### src/rtl/gpac_dac_tx_core.sv
// -----------------------------------------------------------------------------
// gpac_dac_tx_core
//
// Streaming DAC transmitter. Sample words are pulled from an upstream
// first-word-fall-through FIFO. Each word is unpacked into two 14-bit samples,
// and the samples are driven to a DAC at a programmable rate. Every new sample
// comes with a one-cycle strobe. The block is configured and started over the
// 8-bit basil IP bus.
//
// Ports:
//   BUS_CLK        single clock for bus, FIFO and DAC side
//   BUS_RST        synchronous active-high reset
//   BUS_ADD        register address (ABUSWIDTH bits)
//   BUS_DATA_IN    write data
//   BUS_RD         read strobe
//   BUS_WR         write strobe
//   BUS_DATA_OUT   registered read data, valid the cycle after BUS_RD
//   DAC_START      external start, honoured when CONF.EN_EXT_START=1
//   FIFO_READ      pop request to upstream FIFO (combinational)
//   FIFO_EMPTY     upstream FIFO empty
//   FIFO_DATA      FWFT data, valid while !FIFO_EMPTY
//   DAC_OUT        DAC sample
//   DAC_STROBE     one-cycle pulse with each new DAC_OUT value
//   BUSY           transfer in progress
//   UNDERRUN_ERROR high while the underrun counter is non-zero
//
// Register map (unlisted addresses read 0):
//   0  W: soft reset          R: VERSION
//   1  W: bit0=1 START        R: {6'b0, BUSY, DONE}
//   2  CONF bit0 EN_EXT_START
//   3  SAMPLE_COUNT[7:0]
//   4  SAMPLE_COUNT[15:8]
//   5  CLKDIV, sample period = CLKDIV+1 cycles
//   6  R: underrun count (saturating)  W: clear
// -----------------------------------------------------------------------------
module gpac_dac_tx_core #(
   parameter int unsigned ABUSWIDTH = 16,
   parameter logic [7:0]  VERSION   = 8'd1
) (
   input  logic                 BUS_CLK,
   input  logic                 BUS_RST,
   input  logic [ABUSWIDTH-1:0] BUS_ADD,
   input  logic [7:0]           BUS_DATA_IN,
   input  logic                 BUS_RD,
   input  logic                 BUS_WR,
   output logic [7:0]           BUS_DATA_OUT,
   input  logic                 DAC_START,
   output logic                 FIFO_READ,
   input  logic                 FIFO_EMPTY,
   input  logic [31:0]          FIFO_DATA,
   output logic [13:0]          DAC_OUT,
   output logic                 DAC_STROBE,
   output logic                 BUSY,
   output logic                 UNDERRUN_ERROR
);

   localparam logic [ABUSWIDTH-1:0] ADDR_RST    = ABUSWIDTH'(8'd0);
   localparam logic [ABUSWIDTH-1:0] ADDR_START  = ABUSWIDTH'(8'd1);
   localparam logic [ABUSWIDTH-1:0] ADDR_CONF   = ABUSWIDTH'(8'd2);
   localparam logic [ABUSWIDTH-1:0] ADDR_CNT_LO = ABUSWIDTH'(8'd3);
   localparam logic [ABUSWIDTH-1:0] ADDR_CNT_HI = ABUSWIDTH'(8'd4);
   localparam logic [ABUSWIDTH-1:0] ADDR_CLKDIV = ABUSWIDTH'(8'd5);
   localparam logic [ABUSWIDTH-1:0] ADDR_UNDER  = ABUSWIDTH'(8'd6);

   typedef enum logic [1:0] {
      ST_IDLE = 2'd0,
      ST_FILL = 2'd1,
      ST_RUN  = 2'd2
   } state_t;

   // ---------------------------------------------------------------- registers
   state_t        r_state;
   logic          r_conf_ext;
   logic [15:0]   r_sample_count;
   logic [7:0]    r_clkdiv;
   logic [7:0]    r_underrun_cnt;
   logic          r_done;
   logic          r_busy;
   logic [15:0]   r_samples_left;
   logic [15:0]   r_words_left;
   logic [7:0]    r_timer;
   logic [27:0]   r_cur_word;     // sample to send next sits in [13:0]
   logic [1:0]    r_cur_cnt;      // samples still unsent in CUR (0..2)
   logic [27:0]   r_nxt_word;
   logic          r_nxt_vld;
   logic [13:0]   r_dac_out;
   logic          r_dac_strobe;
   logic [7:0]    r_bus_data_out;

   // -------------------------------------------------------------------- wires
   logic          w_soft_rst;
   logic          w_rst;
   logic          w_start_wr;
   logic          w_trigger;
   logic          w_under_clr;
   logic          w_fifo_read;
   logic [27:0]   w_fifo_word;
   logic [15:0]   w_words_init;
   logic [7:0]    w_rd_data;
   logic          w_unused_bits;

   state_t        w_state_nxt;
   logic          w_done_nxt;
   logic [15:0]   w_samples_left_nxt;
   logic [15:0]   w_words_left_nxt;
   logic [7:0]    w_timer_nxt;
   logic [27:0]   w_cur_word_nxt;
   logic [1:0]    w_cur_cnt_nxt;
   logic [27:0]   w_nxt_word_nxt;
   logic          w_nxt_vld_nxt;
   logic          w_emit;
   logic [13:0]   w_emit_sample;
   logic          w_underrun;

   // A write to address 0 resets the block on the same edge, so the cycle after
   // the write already shows every register at its default.
   assign w_soft_rst  = BUS_WR && (BUS_ADD == ADDR_RST);
   assign w_rst       = BUS_RST || w_soft_rst;
   assign w_start_wr  = BUS_WR && (BUS_ADD == ADDR_START) && BUS_DATA_IN[0];
   assign w_trigger   = w_start_wr || (r_conf_ext && DAC_START);
   assign w_under_clr = BUS_WR && (BUS_ADD == ADDR_UNDER);

   // Two samples per word: bits 13:0 go out first, then bits 29:16.
   assign w_fifo_word   = {FIFO_DATA[29:16], FIFO_DATA[13:0]};
   assign w_unused_bits = ^{FIFO_DATA[31:30], FIFO_DATA[15:14]};

   // ceil(SAMPLE_COUNT/2) without a 17-bit intermediate.
   assign w_words_init = {1'b0, r_sample_count[15:1]} + {15'd0, r_sample_count[0]};

   // Pop only when the prefetch slot is free. Pops also need a word to be
   // waiting and words to be still owed to this transfer.
   assign w_fifo_read = ((r_state == ST_FILL) || (r_state == ST_RUN)) &&
                        !r_nxt_vld && !FIFO_EMPTY && (r_words_left != 16'd0);

   // Next-state and datapath decisions for the transfer engine.
   always_comb begin
      w_state_nxt        = r_state;
      w_done_nxt         = r_done;
      w_samples_left_nxt = r_samples_left;
      w_words_left_nxt   = r_words_left;
      w_timer_nxt        = r_timer;
      w_cur_word_nxt     = r_cur_word;
      w_cur_cnt_nxt      = r_cur_cnt;
      w_nxt_word_nxt     = r_nxt_word;
      w_nxt_vld_nxt      = r_nxt_vld;
      w_emit             = 1'b0;
      w_emit_sample      = r_dac_out;
      w_underrun         = 1'b0;

      case (r_state)
         ST_IDLE: begin
            if (w_trigger) begin
               w_samples_left_nxt = r_sample_count;
               w_words_left_nxt   = w_words_init;
               w_timer_nxt        = 8'd0;
               if (r_sample_count == 16'd0) begin
                  w_done_nxt = 1'b1;
               end else begin
                  w_done_nxt  = 1'b0;
                  w_state_nxt = ST_FILL;
               end
            end else begin
               w_state_nxt = ST_IDLE;
            end
         end

         ST_FILL: begin
            w_timer_nxt = 8'd0;
            // Leave on the edge that captures the first word so that the first
            // sample slot follows immediately.
            if ((r_cur_cnt != 2'd0) || w_fifo_read) begin
               w_state_nxt = ST_RUN;
            end else begin
               w_state_nxt = ST_FILL;
            end
         end

         ST_RUN: begin
            // A timer above CLKDIV (CLKDIV lowered mid-run) also wraps to 0.
            w_timer_nxt = (r_timer >= r_clkdiv) ? 8'd0 : (r_timer + 8'd1);
            if (r_timer == 8'd0) begin
               if (r_cur_cnt != 2'd0) begin
                  w_emit         = 1'b1;
                  w_emit_sample  = r_cur_word[13:0];
                  w_cur_word_nxt = {14'd0, r_cur_word[27:14]};
                  w_cur_cnt_nxt  = r_cur_cnt - 2'd1;
               end else if (r_nxt_vld) begin
                  w_emit         = 1'b1;
                  w_emit_sample  = r_nxt_word[13:0];
                  w_cur_word_nxt = {14'd0, r_nxt_word[27:14]};
                  w_cur_cnt_nxt  = 2'd1;
                  w_nxt_vld_nxt  = 1'b0;
               end else begin
                  // The sample is not skipped; it is retried at the next slot.
                  w_underrun = 1'b1;
               end

               if (w_emit) begin
                  w_samples_left_nxt = r_samples_left - 16'd1;
               end else begin
                  w_samples_left_nxt = r_samples_left;
               end

               // Last sample out. A leftover upper half of an odd-count word
               // is dropped along with the storage.
               if (w_emit && (r_samples_left == 16'd1)) begin
                  w_state_nxt   = ST_IDLE;
                  w_done_nxt    = 1'b1;
                  w_cur_cnt_nxt = 2'd0;
                  w_nxt_vld_nxt = 1'b0;
               end else begin
                  w_state_nxt = ST_RUN;
               end
            end else begin
               w_state_nxt = ST_RUN;
            end
         end

         default: begin
            w_state_nxt = ST_IDLE;
         end
      endcase

      // Place a fetched word after this cycle's slot has been resolved. It goes
      // straight to CUR when CUR would otherwise be empty.
      if (w_fifo_read) begin
         w_words_left_nxt = r_words_left - 16'd1;
         if (w_cur_cnt_nxt == 2'd0) begin
            w_cur_word_nxt = w_fifo_word;
            w_cur_cnt_nxt  = 2'd2;
         end else begin
            w_nxt_word_nxt = w_fifo_word;
            w_nxt_vld_nxt  = 1'b1;
         end
      end else begin
         w_words_left_nxt = w_words_left_nxt;
      end
   end

   // Transfer engine state, sample storage and DAC output registers.
   always_ff @(posedge BUS_CLK) begin
      if (w_rst) begin
         r_state        <= ST_IDLE;
         r_done         <= 1'b0;
         r_busy         <= 1'b0;
         r_samples_left <= 16'd0;
         r_words_left   <= 16'd0;
         r_timer        <= 8'd0;
         r_cur_word     <= 28'd0;
         r_cur_cnt      <= 2'd0;
         r_nxt_word     <= 28'd0;
         r_nxt_vld      <= 1'b0;
         r_dac_out      <= 14'd0;
         r_dac_strobe   <= 1'b0;
      end else begin
         r_state        <= w_state_nxt;
         r_done         <= w_done_nxt;
         r_busy         <= (w_state_nxt != ST_IDLE);
         r_samples_left <= w_samples_left_nxt;
         r_words_left   <= w_words_left_nxt;
         r_timer        <= w_timer_nxt;
         r_cur_word     <= w_cur_word_nxt;
         r_cur_cnt      <= w_cur_cnt_nxt;
         r_nxt_word     <= w_nxt_word_nxt;
         r_nxt_vld      <= w_nxt_vld_nxt;
         r_dac_out      <= w_emit_sample;
         r_dac_strobe   <= w_emit;
      end
   end

   // Configuration registers written over the bus.
   always_ff @(posedge BUS_CLK) begin
      if (w_rst) begin
         r_conf_ext     <= 1'b0;
         r_sample_count <= 16'd0;
         r_clkdiv       <= 8'd0;
      end else if (BUS_WR) begin
         case (BUS_ADD)
            ADDR_CONF:   r_conf_ext           <= BUS_DATA_IN[0];
            ADDR_CNT_LO: r_sample_count[7:0]  <= BUS_DATA_IN;
            ADDR_CNT_HI: r_sample_count[15:8] <= BUS_DATA_IN;
            ADDR_CLKDIV: r_clkdiv             <= BUS_DATA_IN;
            default: begin
               r_conf_ext <= r_conf_ext;
            end
         endcase
      end else begin
         r_conf_ext <= r_conf_ext;
      end
   end

   // Saturating underrun counter; a clear write beats a same-cycle underrun.
   always_ff @(posedge BUS_CLK) begin
      if (w_rst || w_under_clr) begin
         r_underrun_cnt <= 8'd0;
      end else if (w_underrun && (r_underrun_cnt != 8'hFF)) begin
         r_underrun_cnt <= r_underrun_cnt + 8'd1;
      end else begin
         r_underrun_cnt <= r_underrun_cnt;
      end
   end

   // Read data selection.
   always_comb begin
      w_rd_data = 8'd0;
      case (BUS_ADD)
         ADDR_RST:    w_rd_data = VERSION;
         ADDR_START:  w_rd_data = {6'd0, r_busy, r_done};
         ADDR_CONF:   w_rd_data = {7'd0, r_conf_ext};
         ADDR_CNT_LO: w_rd_data = r_sample_count[7:0];
         ADDR_CNT_HI: w_rd_data = r_sample_count[15:8];
         ADDR_CLKDIV: w_rd_data = r_clkdiv;
         ADDR_UNDER:  w_rd_data = r_underrun_cnt;
         default:     w_rd_data = 8'd0;
      endcase
   end

   // Registered read port; holds its value between reads.
   always_ff @(posedge BUS_CLK) begin
      if (w_rst) begin
         r_bus_data_out <= 8'd0;
      end else if (BUS_RD) begin
         r_bus_data_out <= w_rd_data;
      end else begin
         r_bus_data_out <= r_bus_data_out;
      end
   end

   assign FIFO_READ      = w_fifo_read;
   assign DAC_OUT        = r_dac_out;
   assign DAC_STROBE     = r_dac_strobe;
   assign BUSY           = r_busy;
   assign UNDERRUN_ERROR = (r_underrun_cnt != 8'd0);
   assign BUS_DATA_OUT   = r_bus_data_out;

endmodule

### config.mk
export PLATFORM = ihp-sg13g2
export DESIGN_NAME = gpac_dac_tx_core
export DESIGN_NICKNAME = d
export VERILOG_FILES = /design/src/rtl/gpac_dac_tx_core.sv
export SDC_FILE = /design/constraint.sdc
export NUM_CORES = 1
export LEC_CHECK = 0
export ABC_AREA = 1
export BUFFER_PORTS_ARGS = -buffer_cell sg13g2_buf_4
export CAP_MARGIN = 0
export CORE_MARGIN = 20
export CORE_UTILIZATION = 55
export DETAILED_ROUTE_END_ITERATION = 7
export PLACE_DENSITY = 0.83
export SETUP_SLACK_MARGIN = 0.15
export SYNTH_ARGS = -nofsm -noshare
export SYNTH_HDL_FRONTEND = slang
export SYNTH_SLANG_ARGS = --single-unit
### constraint.sdc
create_clock -name BUS_CLK -period 4.15 [get_ports BUS_CLK]
set_clock_uncertainty 0.2 [all_clocks]
set_input_delay 0 -clock BUS_CLK [delete_from_list [all_inputs] [get_ports BUS_CLK]]
set_output_delay 0 -clock BUS_CLK [all_outputs]
set_load 0.05 [all_outputs]
==> run summary <==
cts repair resizes - 0
Worst Tran Pin Value - 0.7070 ns
total vias in the final route - 9,383
antenna viol nets, final - 0
Bufs on Longest Clock Path - 3
sequential share of the synthesized area - 0.4918
overall die area - 43,970 um2
design area - 21,320 um2
die height - 209.7 um
Mapped Area - 15,840 um2
DR vias/cell - 6.125
Pwr Total - 3909 uW
Metal3 Track Usage GR - 0.1573
reg-to-reg slack, setup - 1.31 ns
HPWL Detailed - 25,280 um
Worst Hold Class - input pin to flip-flop
Nets - 1,595
layout cell share with drive strength beyond 1 - 0.09465
maxcap violations - 0
GRT Total Usage - 0.1190
minimum clock period - 3.676 ns
initial antenna violation count - 0
top post-synthesis cells by count - a21oi_1, dfrbpq_1, inv_1
Antenna diodes - 0
f_max - 272.1 MHz
Core Footprint - 28,180 um2
most used routing layer - Metal2
crit path from - BUS_ADD[12]
worst-path fanout max - 8
I/O pins - 88
final period utilization - 0.8857
drt pass-1 iters - 5
DRT iter0 DRCs - 793
setup TNS - 0 ns
Hold EP - r_sample_count[9]
CP startpoint kind - input pin
Setup crit end kind - flip-flop
Area contributors post-synth - dfrbpq_1, a21oi_1, nor2_1
count leader, synth - a21oi_1
total congestion overflow - 0
post-synthesis cell type count - 29
RSZ-0062 raised after global routing - no
starting density of the core - 0.5620
pwr dens - 183.4 nW/um2
CTS Sinks - 159
CTS Buf Count - 49
Worst EP arrival - 3.73 ns
# rows - 44
Clock Root Buffer - buf_8
RR Endpoint - r_cur_word[18]
CTS tree - built
TAP cells - 0
Synth Instances - 1,129
slowest stage cell, crit path - dlygate4sd3_1
Final Max Slew Viols - 0
CP max stage delay - 0.43 ns
first-pass GRT wire length - 61,620 um
status - complete, but fails checks
final setup fails - 0
routed wire length - 38,890 um
Worst R2R Path Depth - 14
crit path kind - input pin to flip-flop
share of the synthesized area in the top cell type - 0.4918
crit-path cells - dlygate4sd3_1 -> buf_4 -> nor2_1 -> dlygate4sd3_1 -> nand2_1 -> dlygate4sd3_1 -> nor3_1 -> dlygate4sd3_1 -> nand2_1 -> nor2_1 -> inv_1 -> nor2_1 -> nor2_1 -> dlygate4sd3_1 -> inv_1 -> buf_1 -> buf_1 -> nor3_1 -> dlygate4sd3_1
GP Congestion - 0.4908
Peak supply drop - 3.730 mV
max-fanout violation count - 1
Post-CTS Hold Buffers - 104
die width - 209.7 um
Syn Area/Cell - 14.03 um2
H-tree depth - 5
placed cell area - 18,110 um2
Lkg Pwr - 0.6019 uW
Hold Path Origin - BUS_DATA_IN[1]
failing checks - fanout limit
GRT Metal4 Usage - 0.01386
vias in the first global route - 9,027
yosys warns - 1
Min-Delay Path Depth - 4
Layout area overhead - 34.60%
postcts setup bufs - 0
Hold Fails Final Rpt - 0
largest net degree at the start of global routing - 17
Critical R2R Launch - r_words_left[0]
Required @ worst endpoint - 4.20 ns
top_reg_cell synth - dfrbpq_1
DRC viols - 0
Seq cells post-synth - 159
Metal2 Track Usage GR - 0.3264
WL/cell - 25.38 um
Slew headroom - 0.7181
worst skew pair latency - 0.37 ns
final cell count without fillers - 1,532
Reg clk slew, reported paths - 0.03 ns
placed cell count - 1,378
Worst path most repeated cell - dlygate4sd3_1
Synth area leader - dfrbpq_1
port bufs - 83
## layout make-up
type                       count  area, um2
inverter                     159      872.7
clock buffer                  49       1504
sequential                   159       7789
tie                          159       1154
multi-input combinational    744       6552
timing repair buffer         261       3440
fill                        1143       6864
clock inverter                 1      5.443
## report_power, final
part | internal, uW | switching (uW)
registers | 2080 | 1.15
logic | 79.5 | 71.8
clock network | 1140 | 533
total | 3300 | 606
## sequential cells by signal, summed over array words and instances (netlist names), 2 cells and up
register        count
r_sample_count     16
r_state             2
r_nxt_word         28
r_clkdiv            8
r_cur_word         28
r_words_left       16
r_timer             8
r_underrun_cnt      8
r_samples_left     16
r_cur_cnt           2
BUS_DATA_OUT        8
DAC_OUT            14
## cells by family (layout without fill, tap and decap cells)
group | Yosys count | in the layout | synth area share
buffers and inverters | 225 | 470 | 0.09406
xor gates and xnor gates | 15 | 15 | 0.01375
DFF | 159 | 159 | 0.4918
AOI/OAI and AO/OA | 338 | 338 | 0.1999
and+or+nand+nor | 391 | 391 | 0.2000
other | 1 | 159 | 0.0004583
## worst max-delay path by stage
stage | to | slack (ns)
after CTS | BUS_DATA_OUT[0] | 0.73
after floorplan | r_words_left[9] | 2.28
final | BUS_DATA_OUT[0] | 0.47
after global routing | BUS_DATA_OUT[0] | 0.32
after detailed placement | r_cur_word[17] | 1.39
after global placement | r_cur_word[18] | 1.51
## routing by layer
metal | routed length, um | up-vias | share of wire
Metal1 | - | 4535 | -
Metal2 | 20340 | 4234 | 0.52
Metal3 | 14440 | 589 | 0.37
Metal4 | 3939 | 25 | 0.10
Metal5 | 170 | - | 0.0044
## through the flow
stage          hold slack (ns)  setup slack [ns]  utilization
5_1_grt                0.02161            0.3244       0.7564
2_1_floorplan          -0.1005             2.277            -
3_5_place_dp          -0.02721             1.389       0.6426
6_report               0.03273            0.4743       0.7564
3_3_place_gp          -0.03321             1.508       0.6426
4_1_cts               0.002179            0.7314       0.7564
## layout by cell type (no fill, tap or decap)
cell,synthesis,routed
a21oi_1,180,180
nor3_1,49,49
inv_1,155,156
xnor2_1,14,14
and3_1,1,1
tiehi,1,159
or2_1,1,1
dfrbpq_1,159,159
buf_16,0,16
nand4_1,11,11
nor3_2,4,4
buf_4,6,83
nor2b_1,6,6
nor2_1,152,152
nand2_2,2,2
inv_2,4,4
buf_8,5,33
nand3b_1,5,5
nor4_1,14,14
a22oi_1,28,28
nand3_1,15,15
and2_1,4,4
a221oi_1,9,9
nand2b_1,9,9
xor2_1,1,1
nand2_1,115,115
nor2_2,3,3
o21ai_1,121,121
buf_1,48,74
dlygate4sd3_1,0,104
## worst max-delay path: cells and delay by family
kind,cells,cell delay (ns)
and+or+nand+nor,8,0.66
buffers and inverters,11,3.05
Note: power is estimated with default switching activity, not from simulation.
